File: src/rtl/bcd_to_binary.sv
// Sequential four-digit BCD to 14-bit binary converter, one multiply-accumulate per digit.
// Optional invalid-digit detection is enabled by defining BCD_DIGIT_CHECK_EN.
module bcd_to_binary (
  input  logic        clk,
  input  logic        rst,
  input  logic        start,
  input  logic [3:0]  in0,
  input  logic [3:0]  in1,
  input  logic [3:0]  in2,
  input  logic [3:0]  in3,
  output logic        busy,
  output logic        done,
  output logic [13:0] result,
  output logic        err
);

  typedef enum logic [1:0] {
    IDLE = 2'd0,
    CONV = 2'd1,
    DONE = 2'd2
  } state_e;

  state_e            state_q, state_d;
  logic [3:0][3:0]   digits_q, digits_d;
  logic [13:0]       acc_q, acc_d;
  logic [1:0]        idx_q, idx_d;
  logic [13:0]       result_q, result_d;
  logic [17:0]       mac;
  logic              load;

`ifdef BCD_DIGIT_CHECK_EN
  logic              bad_q, bad_d;
  logic              err_q, err_d;

  function automatic logic anyInvalid(input logic [3:0][3:0] d);
    logic found;
    found = 1'b0;
    for (int i = 0; i < 4; i++) begin
      if (d[i] > 4'd9) found = 1'b1;
    end
    return found;
  endfunction
`endif

  // Element 0 holds the thousands digit so index order matches processing order.
  assign mac  = ({4'd0, acc_q} * 18'd10) + {14'd0, digits_q[idx_q]};
  assign load = start && (state_q != CONV);

  always_comb begin
    state_d  = state_q;
    digits_d = digits_q;
    acc_d    = acc_q;
    idx_d    = idx_q;
    result_d = result_q;
`ifdef BCD_DIGIT_CHECK_EN
    bad_d    = bad_q;
    err_d    = err_q;
`endif
    case (state_q)
      IDLE: state_d = IDLE;
      CONV: begin
        acc_d = mac[13:0];
        idx_d = idx_q + 2'd1;
        if (idx_q == 2'd3) begin
          state_d  = DONE;
`ifdef BCD_DIGIT_CHECK_EN
          result_d = bad_q ? 14'd0 : mac[13:0];
          err_d    = bad_q;
`else
          result_d = mac[13:0];
`endif
        end
      end
      DONE:    state_d = IDLE;
      default: state_d = IDLE;
    endcase
    // The DONE cycle may hand straight over to a new conversion for a 5-cycle cadence.
    if (load) begin
      state_d  = CONV;
      digits_d = {in3, in2, in1, in0};
      acc_d    = 14'd0;
      idx_d    = 2'd0;
`ifdef BCD_DIGIT_CHECK_EN
      bad_d    = anyInvalid({in3, in2, in1, in0});
`endif
    end
  end

  always_ff @(posedge clk) begin
    if (rst) begin
      state_q  <= IDLE;
      digits_q <= '0;
      acc_q    <= 14'd0;
      idx_q    <= 2'd0;
      result_q <= 14'd0;
`ifdef BCD_DIGIT_CHECK_EN
      bad_q    <= 1'b0;
      err_q    <= 1'b0;
`endif
    end else begin
      state_q  <= state_d;
      digits_q <= digits_d;
      acc_q    <= acc_d;
      idx_q    <= idx_d;
      result_q <= result_d;
`ifdef BCD_DIGIT_CHECK_EN
      bad_q    <= bad_d;
      err_q    <= err_d;
`endif
    end
  end

  assign busy   = (state_q != IDLE);
  assign done   = (state_q == DONE);
  assign result = result_q;
`ifdef BCD_DIGIT_CHECK_EN
  assign err    = err_q;
`else
  assign err    = 1'b0;
`endif

endmodule

File: config.mk
export PLATFORM = asap7
export DESIGN_NAME = bcd_to_binary
export DESIGN_NICKNAME = d
export VERILOG_FILES = /design/src/rtl/bcd_to_binary.sv
export SDC_FILE = /design/constraint.sdc
export NUM_CORES = 1
export LEC_CHECK = 0
export BUFFER_PORTS_ARGS = -buffer_cell BUFx2_ASAP7_75t_R
export CAP_MARGIN = 20
export CORE_UTILIZATION = 45
export CORNER = TC
export DETAILED_ROUTE_END_ITERATION = 10
export PLACE_DENSITY_LB_ADDON = 0.3
export RECOVER_POWER = 50
export SLEW_MARGIN = 20
export SYNTH_ARGS = -nofsm -noshare
export SYNTH_HDL_FRONTEND = slang
export SYNTH_SLANG_ARGS = --single-unit
File: constraint.sdc
# times in ps, capacitances in fF
create_clock -name clk -period 1235 [get_ports clk]
set_clock_uncertainty 15 [all_clocks]
set_input_delay 185.25 -clock clk [delete_from_list [all_inputs] [get_ports clk]]
set_output_delay 185.25 -clock clk [all_outputs]
set_load 5 [all_outputs]
==> flow_summary.toml, run 1 <==
[power_and_ir_drop]
vdd_drop_max_mv = 0.6779
power_density_mw_per_mm2 = 1967
p_leak_nw = 43.32

[yosys]
ys_seq_elements = 47
synth_top_area_cell = "DFFHQNx1"
synth_warnings = 1
synth_area_leaders = "DFFHQNx1, OA211x2, NAND2x1"
synthCells = 363
ys_seq_area_share_pct = 30.58
syn_nets = 385
syn_area_per_cell_um2 = 0.1235
yosysTopAreaCellShare_pct = 30.58
synth_cell_types = 32
netlist_area_um2 = 44.82

[clock_network]
cts_buffers = 5
clkSlewWorstSetupHoldPaths_ps = 42
cts_setup_buffers = 0
clockBufferDepth = 2
htreeDepth = 2
cts_hold_buf = 0
cts_root_buf = "BUFx2"
ctsResizeCount = 0
cts_tree = "done"
clkLatencyLatePin_ps = 56
clock_sinks = 47

[cells_and_area]
final_layout_size_suffix_gt1_share_pct = 42.11
fill_cells = 529
fin_area_um2 = 47.87
syn_to_final_growth_pct = 6.799
layout_commonest_cell = "OA211x2"
nNetsFinal = 402
num_antenna_cells = 0
final_cell_mix = "OA211x2, DFFHQNx1, INVx1"

[routing]
drt-wirelength-per-cell_um = 1.759
drt-pass1-iter-count = 4
route.detailed.drc = 0
drt-m2-wl_um = 329
m4_length_um = 52
via_per_inst = 6.779
via_count = 3064
routed_wl_um = 795
final_antenna_net_count = 0
wl_m3_um = 393
drt_iter0_markers = 61

[global_routing]
grt_pass1_wl_um = 1285
grt_util_all_layers_pct = 6.638
first_global_vias = 2839
grt_max_degree = 34
overflow = 0

[setup_path]
worstSetupEndpointType = "register"
cp_max_fo = 17
startpoint_type = "register"
critPathKind = "register to register"
cp.required_ps = 1264
cp.arrival_ps = 522

[floorplanning]
rows = 36
dieHeight_um = 11.98
core_area_um2 = 96.58
die_width_um = 11.98
ios = 36
initial_core_util_pct = 46.41
die_area_um2 = 143.5

[sta]
finalMaxSlewViolations = 0
setup_ws_ps = 741.7
finalSetupViolCount = 0
rsz0062_at_grt = "false"
fmax_mhz = 2027
period_minus_slack_ps = 493.3
worstMarginPinSlew_ps = 215.1
maxSlewHeadroom_pct = 32.78
fin_crit_sh_pct = 39.94
finalHoldViolations = 0
setup_tns_ps = 0

[placement]
place.gp.congestion = 0.5415
dp_hpwl_um = 589.9
placed_cell_area_um2 = 47.36
preCtsSetupSlack_ps = 747.6
port_buffers = 34

[status]
status = "complete, no violations"

[worst_hold_path]
hold_class = "register to register"

[job]
maxCapViolCount = 0
[worst paths after layout]
kind	from	to	slack, ps	cells after the start
setup / recovery	idx_q[1]	acc_q[12]	742	12
hold / removal	result[13]	result[13]	49	2
setup reg to reg	idx_q[1]	acc_q[12]	742	12
hold reg to reg	result[13]	result[13]	49	2
[synthesized netlist by cell type]
master    count
OAI21x1       3
OA22x2        2
AO221x1       1
BUFx4f        1
DFFHQNx1     47
OR2x2        11
OR3x1        15
OA21x2        4
AO211x2       1
FAx1          3
XNOR2x1       6
INVx1        46
XNOR2x2      19
AO22x1        2
AO21x1       30
OA33x2        1
XOR2x2       10
AND2x2       14
AND3x1       13
MAJx2         5
AND5x1        1
AND3x2        2
AOI21x1       3
OA211x2      50
BUFx6f        3
NOR2x1        7
NAND2x1      39
AND4x1        1
NAND3x1       2
TIELOx1       1
BUFx2        18
BUFx3         2
[metal layers]
| metal | GRT usage (%) | part of all wire (%) |
|---|---|---|
| M2 | 15.37 | 41 |
| M3 | 13.34 | 49 |
| M4 | 2.036 | 6.5 |
| M5 | 1.487 | 2.4 |
| M6 | 0 | 0 |
| M7 | 0 | 0 |
[layout make-up]
type,instances,area [um2],share of cell area [%]
Multi-Input combinational cell,245,27.02,56.44
Clock buffer,6,0.4374,0.9138
Tie cell,1,0.04374,0.09138
Timing Repair Buffer,34,2.479,5.178
Clock inverter,1,0.07290,0.1523
Tap cell,72,2.100,4.386
Sequential cell,47,13.71,28.63
Inverter,46,2.012,4.203
[sequential cells by signal, indices dropped and copies added, names as in the netlist]
| register | flops |
|---|---|
| state_q | 2 |
| acc_q | 13 |
| idx_q | 2 |
| digits_q | 16 |
| result | 14 |
[stage by stage]
step / instances / total power [mW] / hold slack (ps) / utilization (%)
after floorplan: 363 / 0.07471 / 49.08 / -
after global placement: 445 / 0.07674 / 51.22 / 49.03
after detailed placement: 445 / 0.07685 / 51.18 / 49.03
after CTS: 452 / 0.09460 / 49.96 / 49.56
after global routing: 452 / 0.09713 / 53.18 / 49.56
final: 452 / 0.09415 / 49.46 / 49.56
[logic make-up (layout without fill, tap and decap cells)]
kind of cell	after synthesis	count (layout)	share of synthesized area [%]
AND/OR/NAND/NOR	105	105	20.98
XOR/XNOR	35	35	12.72
flip-flops	47	47	30.58
AO/OA/AOI/OAI	97	97	23.75
buffers and inverters	70	87	9.044
other	1	1	0.09759
adder cells (fa/ha/maj)	8	8	2.830
[report_power, final]
| part | internal, mW | total, mW | switching (mW) |
|---|---|---|---|
| logic | 0.0130 | 0.0240 | 0.0110 |
| clock network | 0.00529 | 0.0193 | 0.0140 |
| registers | 0.0473 | 0.0508 | 0.00347 |
| total | 0.0656 | 0.0941 | 0.0285 |
[worst max-delay path, stage by stage (launching register included)]
cell	delay [ps]
DFFHQNx1	107
NAND2x1	31
OA211x2	32
NOR2x1	15
OR2x2	27
FAx1	37
OA22x2	32
OA211x2	29
OA211x2	31
AND3x2	37
AND3x2	32
XNOR2x1	23
OA211x2	27
Power figures use the tool's default switching activity.
==> run 2, diff against run 1 <==
--- a/config.mk
+++ b/config.mk
@@ -5,6 +5,7 @@
 export SDC_FILE = /design/constraint.sdc
 export NUM_CORES = 1
 export LEC_CHECK = 0
+export ABC_AREA = 1
 export BUFFER_PORTS_ARGS = -buffer_cell BUFx2_ASAP7_75t_R
 export CAP_MARGIN = 20
 export CORE_UTILIZATION = 45
==> constraint.sdc (replaced) <==
# times in ps, capacitances in fF
create_clock -name clk -period 419 [get_ports clk]
set_clock_uncertainty 15 [all_clocks]
set_input_delay 62.85 -clock clk [delete_from_list [all_inputs] [get_ports clk]]
set_output_delay 62.85 -clock clk [all_outputs]
set_load 5 [all_outputs]
==> flow_summary.toml, run 2 <==
[yosys]
synthSimpleGateAreaFrac_pct = 20.14
ys_seq_area_share_pct = 30.43
synth_compound_area_share_pct = 25.15
synth_top_area_cell = "DFFHQNx1"
synth_most_common_cell = "INVx1"
synth_top_cells_by_count = "INVx1, DFFHQNx1, NAND2x1, OA21x2, NOR2x1"
async_flop_share_pct = 0
ys_seq_elements = 47
netlist_area_um2 = 45.04
syn_nets = 381
synth_warnings = 1
synthAdderAreaFrac_pct = 1.360
synth_area_leaders = "DFFHQNx1, XOR2x2, OA21x2"
synthCells = 359
synthXorXnorAreaFrac_pct = 13.92
synth_comb_area_leader = "compound AO/OA/AOI/OAI gates"
synth_flop_cell = "DFFHQNx1"
synth_cell_types = 29
syn_area_per_cell_um2 = 0.1255
yosysTopAreaCellShare_pct = 30.43

[setup_path]
cp_cell_sequence = "AO21x1 -> AOI21x1 -> AO221x1 -> NAND2x1 -> FAx1 -> INVx1 -> NOR2x1 -> NOR3x1 -> NOR3x1 -> NAND2x2 -> NOR2x2 -> NAND2x2 -> NOR2x2 -> XOR2x2 -> AOI21x1"
cp_max_fo = 4
r2r_slack_ps = -0.02
cp.arrival_ps = 448
r2r_start = "idx_q[0]"
rr_worst_depth = 15
r2r_end = "acc_q[11]"
worstSetupEndpointType = "register"
cpMaxStageDelayCell = "DFFHQNx1"
critPathKind = "register to register"
max_stage_delay_ps = 77
startpoint_type = "register"
cp.required_ps = 448
critPathLaunch = "idx_q[0]"
crit_path_end = "acc_q[11]"

[routing]
via_count = 2930
drt-pass1-iter-count = 3
m4_length_um = 46
route.detailed.drc = 0
routed_wl_um = 775
drt_iter0_markers = 26
final_antenna_net_count = 0
wl_m3_um = 417
via_per_inst = 6.130
drt-wirelength-per-cell_um = 1.621
drt-m2-wl_um = 298

[cells_and_area]
fill_cells = 521
largest-register = "digits_q"
layout_commonest_cell = "INVx1"
syn_to_final_growth_pct = 13.30
largest_reg_flops = 16
num_antenna_cells = 0
fin_area_um2 = 51.03
nNetsFinal = 428
final_layout_size_suffix_gt1_share_pct = 40.64
final_cell_mix = "INVx1, DFFHQNx1, BUFx2"
final_core_util_pct = 52.84

[sta]
period_minus_slack_ps = 419.0
fmax_mhz = 2387
finalMaxSlewViolations = 0
finalSetupViolCount = 1
setup_tns_ps = -0.02323
worstMarginPinSlew_ps = 120.5
rsz0062_at_grt = "true"
setup_ws_ps = -0.02323
maxSlewHeadroom_pct = 62.34
finalHoldViolations = 0
fin_crit_sh_pct = 100.0

[floorplanning]
initial_core_util_pct = 46.63
die_width_um = 12.00
dieHeight_um = 12.00
ios = 36
die_area_um2 = 144.1
rows = 36
core_area_um2 = 96.58

[clock_network]
htreeDepth = 2
clockBufferDepth = 2
cts_root_buf = "BUFx2"
ctsResizeCount = 0
clkLatencyLatePin_ps = 58
cts_tree = "done"
clock_sinks = 47
cts_buffers = 5
clkSlewWorstSetupHoldPaths_ps = 47

[job]
maxCapViolCount = 0

[power_and_ir_drop]
power_uw = 310.3
p_leak_nw = 45.81
power_density_mw_per_mm2 = 6082
vdd_drop_max_mv = 1.614

[placement]
placed_cell_area_um2 = 49.64
preCtsSetupSlack_ps = -7.275
port_buffers = 34
place.gp.congestion = 0.5423
dp_hpwl_um = 619.5

[global_routing]
grt_max_degree = 22
grt_util_all_layers_pct = 6.658
overflow = 0
first_global_vias = 2769
grt_pass1_wl_um = 1276

[status]
violations = "setup timing"
status = "finished, violations left"

[worst_hold_path]
hold_class = "input pin to register"
## run 2: cell types whose count changed in the layout (fill, tap and decap cells not counted), sizes merged, moves of 11 or more
| cell | delta |
|---|---|
| AND3 | -11 |
| AO21 | -16 |
| AOI21 | +18 |
| BUF | +22 |
| INV | +13 |
| NOR2 | +27 |
| OA21 | +28 |
| OA211 | -41 |
| OR3 | -15 |
| XNOR2 | -14 |
| XOR2 | +18 |
## run 2: kinds of logic (layout without fill, tap and decap cells)
logic type                 count (synthesis)  count (layout)
DFF                                       47              47
AOI/OAI and AO/OA                        102             102
buffers and inverters                     75             122
xor gates and xnor gates                  39              39
and+or+nand+nor                           92              92
adders and majority gates                  3               3
other                                      1               1
## run 2: critical path: cells and delay by family (launching register included)
| kind | cells | cell delay, ps |
|---|---|---|
| XOR/XNOR | 1 | 32 |
| AND/OR/NAND/NOR | 8 | 148 |
| buffers and inverters | 1 | 22 |
| AO/OA/AOI/OAI | 4 | 85 |
| flip-flops | 1 | 77 |
| adder cells (fa/ha/maj) | 1 | 24 |
## run 2: how the worst min path moves through the flow
stage / startpoint / endpoint / cells past startpoint / slack (ps)
after global routing: in2[0] / digits_q[8] / 2 / 0.07
after detailed placement: result[2] / result[2] / 2 / 49
after floorplan: result[11] / result[11] / 2 / 49
final: in2[0] / digits_q[8] / 2 / 4
after CTS: in2[0] / digits_q[8] / 2 / 3
after global placement: result[3] / result[3] / 2 / 49
## run 2: per-stage QoR
stage | hold WS, ps | instances
floorplan | 49.31 | 359
global placement | 48.64 | 465
detailed placement | 48.85 | 465
CTS | 2.983 | 475
global route | 0.06533 | 478
finish | 3.913 | 478
## run 2: layer usage
metal	GRT usage [%]	part of all wire, %	vias to the layer above
M7	0	0	-
M6	0	0	0
M5	1.347	1.7	0
M4	1.792	5.9	21
M3	14.59	54	95
M2	14.37	38	1592
M1	-	-	1222
## run 2: where the power goes
group          switching (mW)  internal [mW]  leakage (nW)
Clock                  0.0451         0.0369          1.13
Combinational          0.0427         0.0403          34.2
Sequential            0.00587          0.139          10.5
## run 2: timing repair
item | CTS | global route
pin swaps | 5 | 1
setup buffers | 4 | 2
endpoints found under the setup margin | 7 | 7
hold buffers | 0 | 1
cloned | 0 | 0
hold endpoints to repair | 0 | 1
## run 2: final cells by class
| cell class | instances | area, um2 | area share (%) |
|---|---|---|---|
| tap | 72 | 2.100 | 4.114 |
| sequential | 47 | 13.71 | 26.86 |
| clock inverter | 1 | 0.07290 | 0.1429 |
| clock buffer | 6 | 0.8019 | 1.571 |
| tie | 1 | 0.04374 | 0.08571 |
| inverter | 59 | 2.639 | 5.171 |
| timing repair buffer | 56 | 4.389 | 8.600 |
| multi-input combinational | 236 | 27.28 | 53.46 |
==> run 3, diff against run 2 <==
--- a/config.mk
+++ b/config.mk
@@ -13,6 +13,7 @@
 export DETAILED_ROUTE_END_ITERATION = 10
 export PLACE_DENSITY_LB_ADDON = 0.3
 export RECOVER_POWER = 50
+export REMOVE_ABC_BUFFERS = 1
 export SLEW_MARGIN = 20
 export SYNTH_ARGS = -nofsm -noshare
 export SYNTH_HDL_FRONTEND = slang
==> flow_summary.toml, run 3 (synthesis gave the netlist of run 2 again) <==
[status]
status = "finished, violations left"
violations = "setup timing"

[routing]
m4_length_um = 38
final_antenna_net_count = 0
via_per_inst = 5.892
drt-pass1-iter-count = 3
drt-wirelength-per-cell_um = 1.552
routed_wl_um = 748
drt-m2-wl_um = 294
drt_iter0_markers = 21
route.detailed.drc = 0
wl_m3_um = 393
via_count = 2840

[cells_and_area]
num_antenna_cells = 0
layout_commonest_cell = "INVx1"
largest_reg_flops = 16
syn_to_final_growth_pct = 13.40
nNetsFinal = 431
final_layout_size_suffix_gt1_share_pct = 41.71
final_cell_mix = "INVx1, DFFHQNx1, BUFx2"
largest-register = "digits_q"

[floorplanning]
core_area_um2 = 96.58
ios = 36
die_width_um = 12.00
die_area_um2 = 144.1
initial_core_util_pct = 46.63
dieHeight_um = 12.00
rows = 36

[setup_path]
crit_path_end = "acc_q[11]"
max_stage_delay_ps = 75
critPathMostFrequentCell = "NOR2x2"
cp_max_fo = 5
r2r_end = "acc_q[11]"
cp.required_ps = 448
r2r_start = "idx_q[0]"
cp_cell_sequence = "BUFx3 -> NOR2x2 -> AO221x1 -> NAND2x1 -> FAx1 -> INVx1 -> NOR2x1 -> NOR3x1 -> NOR3x1 -> NAND2x2 -> NOR2x2 -> NAND2x2 -> NOR2x2 -> XOR2x2 -> AOI21x1"
startpoint_type = "register"
rr_worst_depth = 15
cpMaxStageDelayCell = "DFFHQNx1"
r2r_slack_ps = -8
critPathKind = "register to register"
critPathLaunch = "idx_q[0]"
worstSetupEndpointType = "register"
cp.arrival_ps = 457

[sta]
setup_ws_ps = -8.181
hold_slack_ps = 6.455
fmax_mhz = 2341
finalSetupViolCount = 6
rsz0062_at_grt = "true"
finalHoldViolations = 0
finalMaxSlewViolations = 0
fin_crit_sh_pct = 102.0
worstMarginPinSlew_ps = 184.9
maxSlewHeadroom_pct = 42.21
period_minus_slack_ps = 427.2

[global_routing]
grt_max_degree = 25
grt_pass1_wl_um = 1294
first_global_vias = 2817
grt_util_all_layers_pct = 6.719
overflow = 0

[power_and_ir_drop]
power_density_mw_per_mm2 = 5640
vdd_drop_max_mv = 1.775
power_uw = 288.1
p_leak_nw = 45.82

[placement]
place.gp.congestion = 0.5245
port_buffers = 34
preCtsSetupSlack_ps = -7.538
dp_hpwl_um = 602.2

[clock_network]
cts_root_buf = "BUFx2"
cts_buffers = 5
htreeDepth = 2
clkSlewWorstSetupHoldPaths_ps = 44
clockBufferDepth = 2
clkLatencyLatePin_ps = 58
clock_sinks = 47
cts_tree = "done"

[worst_hold_path]
hp-start = "in2[3]"
hold_class = "input pin to register"

[job]
maxCapViolCount = 0
==> run 3: worst min-delay path by stage <==
| stage | end | slack [ps] | depth (start not counted) |
|---|---|---|---|
| floorplan | result[11] | 49 | 2 |
| global placement | result[3] | 49 | 2 |
| detailed placement | result[2] | 49 | 2 |
| CTS | digits_q[9] | 3 | 2 |
| global route | digits_q[14] | 0.5 | 2 |
| finish | digits_q[11] | 6 | 2 |
==> run 3: metrics by stage <==
step	TNS (ps)	std cells	util, %	area, um2
global route	-184.4	482	52.88	51.07
finish	-27.01	482	52.88	51.07
global placement	-9.827	464	51.27	49.51
detailed placement	-31.69	464	51.27	49.51
CTS	-24.46	475	52.16	50.37
floorplan	-394.1	343	-	43.62
==> run 3: power breakdown <==
group          leakage, nW  internal [mW]  switching [mW]
logic                 34.8         0.0403          0.0422
registers             10.5          0.139         0.00584
clock network        0.563         0.0165          0.0437
total                 45.8          0.196          0.0918
==> run 3: layout make-up <==
type,instances,area [um2]
Inverter,59,2.624
Clock inverter,2,0.1458
Tie cell,1,0.04374
Multi-Input combinational cell,236,27.35
Fill cell,543,45.50
Timing Repair Buffer,59,4.666
Tap cell,72,2.100
Clock buffer,6,0.4374
Sequential cell,47,13.71
==> run 3: layer usage <==
| metal | vias to the layer above | share of wire [%] | global-route usage, % |
|---|---|---|---|
| M3 | 97 | 53 | 14.57 |
| M2 | 1490 | 39 | 13.84 |
| M6 | 0 | 0 | 0 |
| M7 | - | 0 | 0 |
| M4 | 25 | 5.1 | 2.199 |
| M5 | 0 | 2.8 | 1.908 |
| M1 | 1228 | - | - |
==> run 3: worst max-delay path, delay by kind of cell (launching register included) <==
family                     cells  cell delay (ps)
DFF                            1               75
AOI/OAI and AO/OA              2               48
and+or+nand+nor                9              163
buffers and inverters          2               53
xor gates and xnor gates       1               32
adders and majority gates      1               25
==> run 3: what timing repair did <==
action	CTS	global route
pin swaps	7	4
setup buffers	3	3
endpoints found under the hold margin	0	4
endpoints found under the setup margin	7	10
hold buffers	0	4
resized for setup	1	4
